## src/rtl/axis_fifo_counted.sv

```systemverilog
// axis_fifo_counted: first-word-fall-through AXI-Stream FIFO of arbitrary depth.
// It reports occupancy and has threshold-programmable almost_full/almost_empty flags.
// Optional feature macro: AXIS_FIFO_FLUSH_EN adds the flush input.
// When it is defined, flush discards all contents at the next edge.
module axis_fifo_counted #(
  parameter int DATA_WIDTH             = 32,
  parameter int FIFO_DEPTH             = 16,
  parameter int ALMOST_FULL_THRESHOLD  = FIFO_DEPTH - 2,
  parameter int ALMOST_EMPTY_THRESHOLD = 1
) (
  input  logic                               clk,
  input  logic                               rst,
  input  logic                               input_valid,
  output logic                               input_ready,
  input  logic [DATA_WIDTH-1:0]              input_data,
  output logic                               output_valid,
  input  logic                               output_ready,
  output logic [DATA_WIDTH-1:0]              output_data,
  output logic [$clog2(FIFO_DEPTH+1)-1:0]    occupancy,
  output logic                               almost_full,
  output logic                               almost_empty
`ifdef AXIS_FIFO_FLUSH_EN
  ,
  input  logic                               flush
`endif
);
  localparam int OCC_W = $clog2(FIFO_DEPTH + 1);
  localparam int PTR_W = (FIFO_DEPTH > 1) ? $clog2(FIFO_DEPTH) : 1;
  localparam logic [OCC_W-1:0] DEPTH_C = OCC_W'(FIFO_DEPTH);
  localparam logic [OCC_W-1:0] AF_C    = OCC_W'(ALMOST_FULL_THRESHOLD);
  localparam logic [OCC_W-1:0] AE_C    = OCC_W'(ALMOST_EMPTY_THRESHOLD);
  localparam logic [PTR_W-1:0] LAST_C  = PTR_W'(FIFO_DEPTH - 1);

  // Bad configurations stop elaboration rather than build a broken FIFO.
  if (FIFO_DEPTH < 2) begin : g_bad_depth
    $fatal(1, "axis_fifo_counted: FIFO_DEPTH must be >= 2");
  end
  if (ALMOST_FULL_THRESHOLD < 1 || ALMOST_FULL_THRESHOLD > FIFO_DEPTH) begin : g_bad_af
    $fatal(1, "axis_fifo_counted: ALMOST_FULL_THRESHOLD out of range 1..FIFO_DEPTH");
  end
  if (ALMOST_EMPTY_THRESHOLD < 0 || ALMOST_EMPTY_THRESHOLD > FIFO_DEPTH - 1) begin : g_bad_ae
    $fatal(1, "axis_fifo_counted: ALMOST_EMPTY_THRESHOLD out of range 0..FIFO_DEPTH-1");
  end

  logic [DATA_WIDTH-1:0] mem [FIFO_DEPTH];
  logic [PTR_W-1:0]      wr_ptr, rd_ptr;
  logic [OCC_W-1:0]      occ;
  logic                  flush_act;
  logic                  wr_fire, rd_fire;

`ifdef AXIS_FIFO_FLUSH_EN
  assign flush_act = flush;
`else
  assign flush_act = 1'b0;
`endif

  // A flush cycle blocks both handshakes, so nothing moves while contents are dropped.
  // There is no full-bypass: a full FIFO refuses a write even if a read happens in the same cycle.
  assign input_ready  = !rst && !flush_act && (occ < DEPTH_C);
  assign output_valid = !flush_act && (occ != '0);
  assign output_data  = output_valid ? mem[rd_ptr] : '0;
  assign wr_fire      = input_valid && input_ready;
  assign rd_fire      = output_valid && output_ready;

  // Flags are derived from registered occupancy only, so they cannot glitch within a cycle.
  assign occupancy    = occ;
  assign almost_full  = (occ >= AF_C);
  assign almost_empty = (occ <= AE_C);

  // Storage write. It is not reset, because stale contents are never visible past occupancy.
  always_ff @(posedge clk) begin
    if (wr_fire) mem[wr_ptr] <= input_data;
  end

  // Pointers wrap explicitly at FIFO_DEPTH-1, which allows depths that are not a power of two.
  always_ff @(posedge clk) begin
    if (rst || flush_act) begin
      wr_ptr <= '0;
      rd_ptr <= '0;
      occ    <= '0;
    end else begin
      if (wr_fire) wr_ptr <= (wr_ptr == LAST_C) ? '0 : wr_ptr + 1'b1;
      if (rd_fire) rd_ptr <= (rd_ptr == LAST_C) ? '0 : rd_ptr + 1'b1;
      case ({wr_fire, rd_fire})
        2'b10:   occ <= occ + 1'b1;
        2'b01:   occ <= occ - 1'b1;
        default: occ <= occ;
      endcase
    end
  end
endmodule

```

## config.mk

```make
export PLATFORM = asap7
export DESIGN_NAME = axis_fifo_counted
export DESIGN_NICKNAME = d
export VERILOG_FILES = /design/src/rtl/axis_fifo_counted.sv
export SDC_FILE = /design/constraint.sdc
export NUM_CORES = 1
export LEC_CHECK = 0
export ABC_CLOCK_PERIOD_IN_PS = 555
export BUFFER_PORTS_ARGS = -buffer_cell BUFx2_ASAP7_75t_R
export CAP_MARGIN = 20
export CORE_MARGIN = 1.5
export CORE_UTILIZATION = 65
export CORNER = TC
export DETAILED_ROUTE_END_ITERATION = 7
export PLACE_DENSITY = 0.84
export SLEW_MARGIN = 20
export SYNTH_ARGS = -nofsm -noshare
export SYNTH_HDL_FRONTEND = slang
export SYNTH_SLANG_ARGS = --single-unit
```

## constraint.sdc

```tcl
# times in ps, capacitances in fF
create_clock -name clk -period 555 [get_ports clk]
set_clock_uncertainty 20 [all_clocks]
set_input_delay 55.5 -clock clk [delete_from_list [all_inputs] [get_ports clk]]
set_output_delay 55.5 -clock clk [all_outputs]
set_load 0.5 [all_outputs]
```

### Word-level counts from Yosys, hierarchy flattened

Memory sizes are Yosys's and may differ from the RTL's. A register that Yosys moved wholly into a read port is not among the register bits.
Index checks and enable logic that the tools add are counted.

* output and inout bits: 41
* input bits: 36
* bits in registers: 13
* memories kept: 1
* memory bits (writable): 512
* word-level logic and storage cells: 29

* muxes and demuxes: 8
* eq/ne operators: 4
* magnitude comparators: 3
* reductions and logical operators: 6
* add/subtract/negate cells: 4

Memory list
* mem: words 16, width 32, rd ports 1, clocked after memory_dff 1, write ports 1, RTL line 45 `logic [DATA_WIDTH-1:0] mem [FIFO_DEPTH];`

Operators by type and width (number)
* 2-to-1 mux 32 bit: 1
* 2-to-1 mux 4 bit: 4
* one-hot mux 5 bit (2 select lines): 1
* adder 4 x 1 -> 4 bit, second input constant: 2
* == test 4 bit, second input constant: 2
* adder 5 x 1 -> 5 bit, second input constant: 1
* greater-or-equal comparator 5 x 4 -> 1 bit, second input constant: 1
* less-or-equal comparator 5 x 1 -> 1 bit, second input constant: 1
* less-than comparator 5 bit, second input constant: 1
* nonzero test 5 bit: 1
* subtractor 5 x 1 -> 5 bit, second input constant: 1
* logical AND 1 bit: 3
* == test 2 x 1 -> 1 bit, second input constant: 1
* == test 2 bit, second input constant: 1
* 2-to-1 mux 1 bit: 2
* nonzero test 2 bit: 1
* logical NOT 1 bit: 1

### Logic depth before layout (Yosys ltp)

Gate-level depths: netlist (run 1).

* depth in word-level cells: 5
* mapped depth: 9
* depth with buffers taken out: 5

### Worst setup path after synthesis (run 1)

OpenSTA, ideal clock, no wires.

* path kind: reg-to-output
* start: register with a tool-made name
* end: output port output_data[10]
* arrival time: 250.6 ps
* stages on the path, launching flop included: 8
* required time: 479.5 ps
* path buffers: 3
* setup slack: 228.9 ps
* cell sequence: DFFHQNx1 > BUFx2 > BUFx3 > BUFx2 > NAND2x1 > OA211x2 > OR4x1 > AO221x1

RTL lines
* end: declaration: RTL line 18 `output logic [DATA_WIDTH-1:0] output_data,`

### Worst setup path in the final report (run 1)

* start: register occ[4], in the netlist occupancy[4]
* end: output port output_data[5]

* longest elaborated chain between the ends: 2

Ends and longest elaborated chain
* start: declaration: RTL line 47 `logic [OCC_W-1:0] occ;`
* start signal: assignment: RTL line 85 `2'b10: occ <= occ + 1'b1;`
* start signal: assignment: RTL line 86 `2'b01: occ <= occ - 1'b1;`
* nonzero test 5 bit: RTL line 60 `assign output_valid = !flush_act && (occ != '0);`
* 2-to-1 mux 32 bit: RTL line 61 `assign output_data = output_valid ? mem[rd_ptr] : '0;`

Every way passes these cells.

==> run_results.csv, run 1 <==
group,metric,value,unit
setup_path,r2r_cells,6,
synthesis,yosysSeqAreaShare,0.438,
synthesis,yosys_warnings,1,
drt,drc,0,
synthesis,synth_nets,2818,
global_routing,grtUsageTotal,0.114,
timing,hold_slack,0.326,ps
place,gp_congestion,0.562,
pwr,peakVddDrop,3.18,mV
final_layout,fin_nets,2819,
timing,worst_pin_slew,194,ps
floorplanning,start_util,0.661,
pwr,p_leak,328,nW
floorplanning,dieArea,690,um^2
final_layout,drive_gt1_frac,0.233,
setup_path,reg2reg_to,"mem[15][17]",
worst_hold_path,whs_endpoint,"mem[7][14]",
timing,slew_headroom,0.394,
floorplanning,fp.dieW,26.3,um
drt,dr.pass1.iters,4,
run,max-cap-violations,0,
setup_path,cp_max_fo,18,
floorplanning,rows,85,
final_layout,fin_area,366,um^2
drt,routedWlPerCell,2.28,um
synthesis,ys_seq_elements,529,
clock_network,cts_tree,"done",
timing,fin_crit_sh,0.978,
worst_hold_path,hold_path_class,"primary input to register",
setup_path,worstSetupPathType,"register to output port",
final_layout,diodes,0,
synthesis,netlist_instances,2782,
clock_network,cts.clk_slew.worst_paths,18,ps
drt,wl,6780,um
synthesis,synth_cell_types,29,
setup_path,cp-start-kind,"register",
timing,slew_violations,0,
clock_network,clk_path_buf_depth,3,
worst_hold_path,holdPathStages,4,
synthesis,syn_area_per_cell,0.127,um^2
outcome,status,"finished, final reports clean",
floorplanning,die_y,26.3,um
drt,drtIter0Drc,720,
synthesis,netlist_area,352,um^2
global_routing,grt_pass1_wl,10600,um
drt,ant_nets,0,
timing,hold_viol,0,
clock_network,insertion_delay,103,ps
place,place_area,347,um^2
floorplanning,top_level_ports,77,
drt,vias_per_cell,7.84,
timing,fin_setup_tns,0,ps
timing,setup_viol,0,
timing,rsz0062_at_grt,"no",
global_routing,grt_overflow_total,0,
timing,fin_crit,543,ps
setup_path,cp.required,480,ps
pwr,powerDensity,8650,nW/um^2
setup_path,worstPathArrival,467,ps
setup_path,r2r-start,"occupancy[4]",
timing,max_freq,1.84,GHz
setup_path,crit_path_end_kind,"output port",
worst_hold_path,hp-start,"input_data[14]",
clock_network,root_buffer,"BUFx8",
clock_network,htree_levels,1,
place,port_buffers,76,
setup_path,worstSetupStartpoint,"occupancy[4]",
floorplanning,core_area,533,um^2
drt,vias,23300,
final_layout,area_delta_synth_final,3.96,%
clock_network,cts.sinks,529,
pwr,power,3.17,mW
place,hpwlAfterDp,3930,um
global_routing,grt_pass1_vias,21000,
global_routing,grt_max_degree,67,
setup_path,r2r_slack,138,ps
clock_network,numCtsBuffers,28,
## report_power, final
| part | total [mW] | switching [mW] | internal (mW) |
|---|---|---|---|
| registers | 1.41 | 0.108 | 1.30 |
| clock network | 0.857 | 0.395 | 0.462 |
| logic | 0.903 | 0.400 | 0.503 |
| total | 3.17 | 0.903 | 2.27 |
## cells by family after synthesis
logic type	share of synthesized area
simple gates	0.217
flops	0.438
compound gates	0.247
buf+inv	0.0945
xor+xnor	0.00364
## cell usage in the layout (no fill, tap or decap), types with 2 or more instances in the layout
| master | count |
|---|---|
| AND2x2 | 13 |
| AND3x1 | 9 |
| AND4x1 | 3 |
| AND5x1 | 7 |
| AO21x1 | 482 |
| AO221x1 | 32 |
| AO32x1 | 2 |
| AOI21x1 | 2 |
| BUFx10 | 8 |
| BUFx16f | 26 |
| BUFx2 | 165 |
| BUFx24 | 4 |
| BUFx3 | 29 |
| BUFx4f | 2 |
| BUFx6f | 16 |
| BUFx8 | 3 |
| DFFHQNx1 | 527 |
| INVx1 | 266 |
| INVx2 | 4 |
| INVx3 | 7 |
| INVx5 | 3 |
| NAND2x1 | 324 |
| NOR2x1 | 451 |
| NOR2x2 | 7 |
| OA211x2 | 225 |
| OA21x2 | 128 |
| OAI21x1 | 4 |
| OR2x2 | 2 |
| OR3x1 | 7 |
| OR4x1 | 33 |
| OR5x1 | 3 |
| XNOR2x2 | 6 |
| XOR2x2 | 2 |
## flip-flops by register name, summed over array words and instances, names as in the netlist, named ones only
name	cells
wr_ptr	4
occupancy	5
rd_ptr	4
mem	512
## how the worst max path moves through the flow
| stage | endpoint | cells past startpoint |
|---|---|---|
| after CTS | output_data[5] | 5 |
| after global routing | output_data[5] | 5 |
| after floorplan | output_data[10] | 7 |
| after detailed placement | output_data[30] | 5 |
| after global placement | output_data[30] | 5 |
| final | output_data[5] | 5 |
## synth_stat cells (all sizes together)
| library cell | instances | area (um^2) |
|---|---|---|
| XOR2 | 2 | 0.321 |
| AND3 | 9 | 0.787 |
| BUF | 240 | 21.3 |
| AND4 | 3 | 0.306 |
| OA211 | 225 | 26.2 |
| OR2 | 2 | 0.175 |
| INV | 271 | 12.0 |
| AO32 | 2 | 0.233 |
| DFFHQN | 529 | 154 |
| OR4 | 33 | 3.37 |
| AO221 | 32 | 4.67 |
| NAND2 | 324 | 28.3 |
| XNOR2 | 6 | 0.962 |
| OAI21 | 4 | 0.467 |
| AND2 | 13 | 1.14 |
| OR5 | 3 | 0.350 |
| AND5 | 7 | 0.816 |
| OA21 | 128 | 13.1 |
| OR3 | 7 | 0.612 |
| AOI21 | 2 | 0.233 |
| NOR2 | 458 | 40.4 |
| AO21 | 482 | 42.2 |
## per-layer routing
| metal | vias to the layer above | wire length, um | GRT usage |
|---|---|---|---|
| M7 | - | 0 | 0 |
| M6 | 0 | 4 | 0 |
| M5 | 2 | 103 | 0.0142 |
| M4 | 122 | 786 | 0.0186 |
| M3 | 1472 | 3410 | 0.245 |
| M2 | 12600 | 2470 | 0.272 |
| M1 | 9143 | - | - |
## what timing repair did
action / 4_1_cts / 5_1_grt
hold endpoints to repair: 528 / 2
setup buffers: 0 / 1
pin swaps: 0 / 0
setup endpoints to repair: 32 / 1
gates resized for setup: 1 / 0
hold buffers: 85 / 1
## layout make-up
class / count / area [um^2]
clock buffer: 42 / 11.9
tap: 170 / 4.96
clock inverter: 10 / 0.831
fill: 2547 / 167
multi-input combinational: 1742 / 165
sequential: 529 / 154
inverter: 271 / 12.0
timing repair buffer: 211 / 17.5
## worst max-delay path: stages, from the launching register on
cell and delay, ps:
DFFHQNx1 88, AND5x1 62, NOR2x1 66, BUFx3 62, AO221x1 42, BUFx2 23
## stage by stage
stage | setup WS (ps) | utilization | std cells
after floorplan | 229 | - | 2782
after global placement | 76.2 | 0.651 | 2836
after detailed placement | 73.9 | 0.651 | 2836
after CTS | 16.1 | 0.687 | 2973
after global routing | 1.99 | 0.687 | 2975
final | 12.1 | 0.687 | 2975
Power figures use the tool's default switching activity.
==> run 2, diff against run 1 <==
- CORE_UTILIZATION: 65 -> 45
- PLACE_DENSITY: 0.84 -> 0.62
==> run_results.csv, run 2 (same netlist as run 1, synthesis figures left out) <==
group,metric,value,unit
final_layout,nFillCells,3900,
drt,ant_nets,0,
setup_path,crit_path_end_kind,"output port",
setup_path,worstPathArrival,458,ps
place,port_buffers,76,
place,dp_worst_setup_slack,103,ps
drt,routed-wl-m4,494,um
drt,dr.pass1.iters,4,
run,max-cap-violations,0,
timing,hold_viol,0,
drt,drc,0,
timing,max_freq,1.88,GHz
timing,fin_setup_tns,0,ps
drt,wl,7160,um
pwr,swShare,0.282,
pwr,powerDensity,8730,nW/um^2
setup_path,cp_max_fo,23,
final_layout,final_common_cell,"DFFHQNx1",
drt,wl_m2,2990,um
timing,hold_slack,5.38,ps
global_routing,grt_pass1_vias,20400,
floorplanning,die_y,31.0,um
clock_network,cts.clk_slew.worst_paths,18,ps
final_layout,largest_reg_flops,512,
setup_path,cp.required,480,ps
timing,fin_crit,533,ps
final_layout,layout_common_cells,"525 x DFFHQNx1, 482 x AO21x1, 452 x NOR2x1",
final_layout,diodes,0,
drt,wl_m3,3560,um
global_routing,grt_overflow_total,0,
timing,fin_crit_sh,0.960,
setup_path,worstSetupPathType,"register to output port",
global_routing,grt_pass1_wl,10900,um
pwr,peakVddDrop,3.86,mV
pwr,pwr-share-clk,0.286,
drt,routedWlPerCell,2.35,um
floorplanning,dieArea,960,um^2
floorplanning,start_util,0.454,
pwr,cell_internal_pwr,2.32,mW
place,hpwlAfterDp,3920,um
clock_network,root_buffer,"BUFx8",
clock_network,cts_tree,"done",
pwr,combPwrFrac,0.279,
clock_network,cts.sinks,529,
place,gp_congestion,0.533,
worst_hold_path,hold_path_class,"primary input to register",
drt,vias,22900,
global_routing,grtUsageTotal,0.0867,
timing,rsz0062_at_grt,"no",
clock_network,numCtsBuffers,30,
pwr,p_switching,0.908,mW
drt,vias_per_cell,7.51,
pwr,p_leak,330,nW
timing,setup_ws,22.0,ps
drt,drtIter0Drc,601,
setup_path,r2r_cells,6,
final_layout,largest_register,"mem",
final_layout,fin_nets,2803,
timing,setup_viol,0,
timing,slew_headroom,0.413,
global_routing,grt_max_degree,102,
final_layout,area_delta_synth_final,4.92,%
setup_path,cp-start-kind,"register",
pwr,seq_power_share,0.435,
outcome,status,"finished, final reports clean",
clock_network,insertion_delay,103,ps
timing,slew_violations,0,
floorplanning,fp.dieW,31.0,um
worst_hold_path,holdPathStages,5,
floorplanning,rows,103,
clock_network,clk_path_buf_depth,3,
clock_network,htree_levels,1,
final_layout,drive_gt1_frac,0.229,
floorplanning,core_area,776,um^2
floorplanning,top_level_ports,77,
timing,worst_pin_slew,188,ps
[run 2: layer usage]
layer | track usage | part of all wire | vias to the layer above
M1 | - | - | 9112
M2 | 0.209 | 0.42 | 12800
M3 | 0.186 | 0.50 | 919
M4 | 0.0118 | 0.069 | 104
M5 | 0.0112 | 0.016 | 0
M6 | 0 | 0 | 0
M7 | 0 | 0 | -
[run 2: worst max-delay path: stages, from the launching register on]
cell	delay, ps
DFFHQNx2	79
AND5x1	55
INVx2	19
AND3x1	49
BUFx6f	42
OA21x2	32
AO221x1	35
BUFx2	23
[run 2: stage by stage]
step	utilization	cell area [um^2]	total power [mW]	instances
6_report	0.476	370	3.22	3048
5_1_grt	0.476	370	3.32	3048
4_1_cts	0.476	369	3.24	3047
3_5_place_dp	0.450	349	2.33	2917
3_3_place_gp	0.450	349	2.33	2917
2_1_floorplan	-	352	2.17	2782
[run 2: power groups by stage]
stage	Sequential, mW	Clock [mW]	Combinational (mW)
global route	1.41	0.963	0.950
global placement	1.44	0	0.888
CTS	1.40	0.933	0.905
floorplan	1.43	0	0.743
detailed placement	1.44	0	0.890
finish	1.40	0.923	0.900
[run 2: path summary, 6_finish.rpt]
path | start | endpoint | slack (ps)
max | occupancy[4] | output_data[15] | 22
min | input_valid | occupancy[1] | 5
max reg2reg | occupancy[4] | mem[12][17] | 143
min reg2reg | rd_ptr[1] | register | 43
[run 2: layout make-up]
cell class	instances	area, um^2	area share
clock buffers	48	13.4	0.0363
clock inverters	7	0.875	0.00237
inverters	271	12.0	0.0324
multi-input cells	1742	165	0.446
flip-flops and latches	529	154	0.418
well taps	258	7.52	0.0204
repair buffers	193	16.6	0.0450
[run 2: timing repair]
action	CTS	global route
endpoints found under the setup margin	18	11
setup buffers	0	1
hold buffers	75	0
gates resized for setup	5	2
hold endpoints to repair	528	0
==> run 3, diff against run 2 <==
- CELL_PAD_IN_SITES_DETAIL_PLACEMENT: default -> 0
- CELL_PAD_IN_SITES_GLOBAL_PLACEMENT: default -> 1
- CORE_MARGIN: 1.5 -> 1
- PLACE_DENSITY: 0.62 -> 0.74
==> run_results.csv, run 3 (same netlist as run 1, synthesis figures left out) <==
group,metric,value,unit
setup_path,crit_path_max_incr_delay,83,ps
drt,dr.pass1.iters,6,
clock_network,cts.sinks,529,
clock_network,cts.clk_slew.worst_paths,20,ps
outcome,status,"finished, final reports clean",
drt,wl,7180,um
timing,hold_viol,0,
setup_path,cp_max_fo,25,
drt,dr.max_layer_used,"M5",
clock_network,cts_setup_buffers,0,
timing,setup_viol,0,
floorplanning,rows,103,
timing,slew_violations,0,
final_layout,fin_area,369,um^2
global_routing,grt_pass1_vias,20500,
worst_hold_path,hold_path_class,"primary input to register",
final_layout,fin_cells,3065,
timing,setup_ws,14.1,ps
final_layout,fin_nets,2821,
final_layout,drive_gt1_frac,0.233,
final_layout,final_common_cell,"DFFHQNx1",
setup_path,worstSetupPathType,"register to output port",
worst_hold_path,whs_endpoint,"mem[0][4]",
setup_path,slowest_stage,"DFFHQNx1",
clock_network,htree_levels,1,
setup_path,cp.required,480,ps
setup_path,worstPathArrival,465,ps
final_layout,area_delta_synth_final,4.79,%
final_layout,largest_register,"mem",
clock_network,numCtsBuffers,29,
place,place_inst,2931,
clock_network,root_buffer,"BUFx8",
drt,drc,0,
pwr,p_leak,329,nW
setup_path,r2r-start,"wr_ptr[2]",
setup_path,path_cells,"AND5x1, INVx2, AND3x1, BUFx6f, OA21x2, AO221x1, BUFx2",
drt,vias,22800,
drt,routed-wl-m4,509,um
timing,worst_pin_slew,210,ps
floorplanning,start_util,0.454,
setup_path,r2r_cells,5,
global_routing,grt_max_degree,65,
place,dp_worst_setup_slack,127,ps
clock_network,cts_tree,"done",
timing,fin_setup_tns,0,ps
drt,ant_nets,0,
pwr,peakVddDrop,3.77,mV
drt,wl_m2,3110,um
floorplanning,core_area,776,um^2
place,hpwlAfterDp,4060,um
global_routing,grt_pass1_wl,11000,um
clock_network,insertion_delay,103,ps
floorplanning,die_y,30.0,um
clock_network,clk_path_buf_depth,3,
global_routing,grt_overflow_total,0,
timing,fin_crit,541,ps
pwr,powerDensity,8580,nW/um^2
final_layout,diodes,0,
floorplanning,dieArea,899,um^2
setup_path,cp_num_buf_inv,3,
pwr,power,3.17,mW
floorplanning,top_level_ports,77,
drt,wl_m3,3460,um
worst_hold_path,holdPathStages,4,
run,max-cap-violations,0,
global_routing,grtUsageTotal,0.0942,
final_layout,fin_util,0.475,
drt,vias_per_cell,7.45,
place,place_area,351,um^2
setup_path,path_delay_family,"simple AND/OR/NAND/NOR gates",
final_layout,largest_reg_flops,512,
setup_path,crit_path_end_kind,"output port",
setup_path,cp-start-kind,"register",
final_layout,layout_common_cells,"526 x DFFHQNx1, 482 x AO21x1, 452 x NOR2x1",
timing,hold_slack,8.95,ps
drt,drtIter0Drc,546,
timing,slew_headroom,0.344,
place,port_buffers,76,
place,gp_congestion,0.545,
worst_hold_path,hp-start,"input_data[4]",
timing,fin_crit_sh,0.975,
setup_path,reg2reg_to,"mem[14][5]",
timing,max_freq,1.85,GHz
setup_path,r2r_slack,137,ps
drt,routedWlPerCell,2.34,um
floorplanning,fp.dieW,30.0,um
timing,rsz0062_at_grt,"no",
## run 3: cell count changes in the layout (fill, tap and decap cells not counted), moves of 2 or more
| cell | previous run | this run |
|---|---|---|
| BUFx6f | 21 | 25 |
| BUFx2 | 152 | 161 |
| AND2x2 | 11 | 13 |
| BUFx16f | 28 | 26 |
| BUFx10 | 14 | 4 |
| INVx3 | 3 | 6 |
| BUFx3 | 14 | 28 |
| AND2x4 | 2 | 0 |
## run 3: area by class of cell
class,count,area (um^2)
fill,3917,407
timing repair buffer,212,17.9
tap,258,7.52
multi-input combinational,1742,165
inverter,271,12.0
clock inverter,9,0.744
clock buffer,44,11.9
sequential,529,154
## run 3: what timing repair did
action | CTS | global route
endpoints found under the setup margin | 0 | 1
resized for setup | 0 | 1
hold buffers | 80 | 1
endpoints found under the hold margin | 528 | 8
## run 3: worst max-delay path by stage
stage,from,end,slack [ps],depth (start not counted)
2_1_floorplan,register,output_data[10],229,7
3_3_place_gp,register,output_data[25],130,6
3_5_place_dp,register,output_data[25],127,6
4_1_cts,register,output_data[25],15,6
5_1_grt,register,output_data[26],2,6
6_report,occupancy[1],output_data[25],14,7
## run 3: layer usage
metal  vias to the layer above  track usage
M7                           -            0
M4                          81       0.0130
M6                           0            0
M1                        9147            -
M3                         921        0.197
M5                           0       0.0101
M2                       12700        0.236
## run 3: power breakdown
group          internal [mW]  switching, mW
clock                  0.458          0.398
combinational          0.501          0.400
sequential              1.30          0.108
## run 3: worst register-to-register path: cells and delay by family (launching register included)
kind	cells	stage delay [ps]
AO/OA/AOI/OAI	1	23
buffers and inverters	1	72
flip-flops	1	81
AND/OR/NAND/NOR	3	208
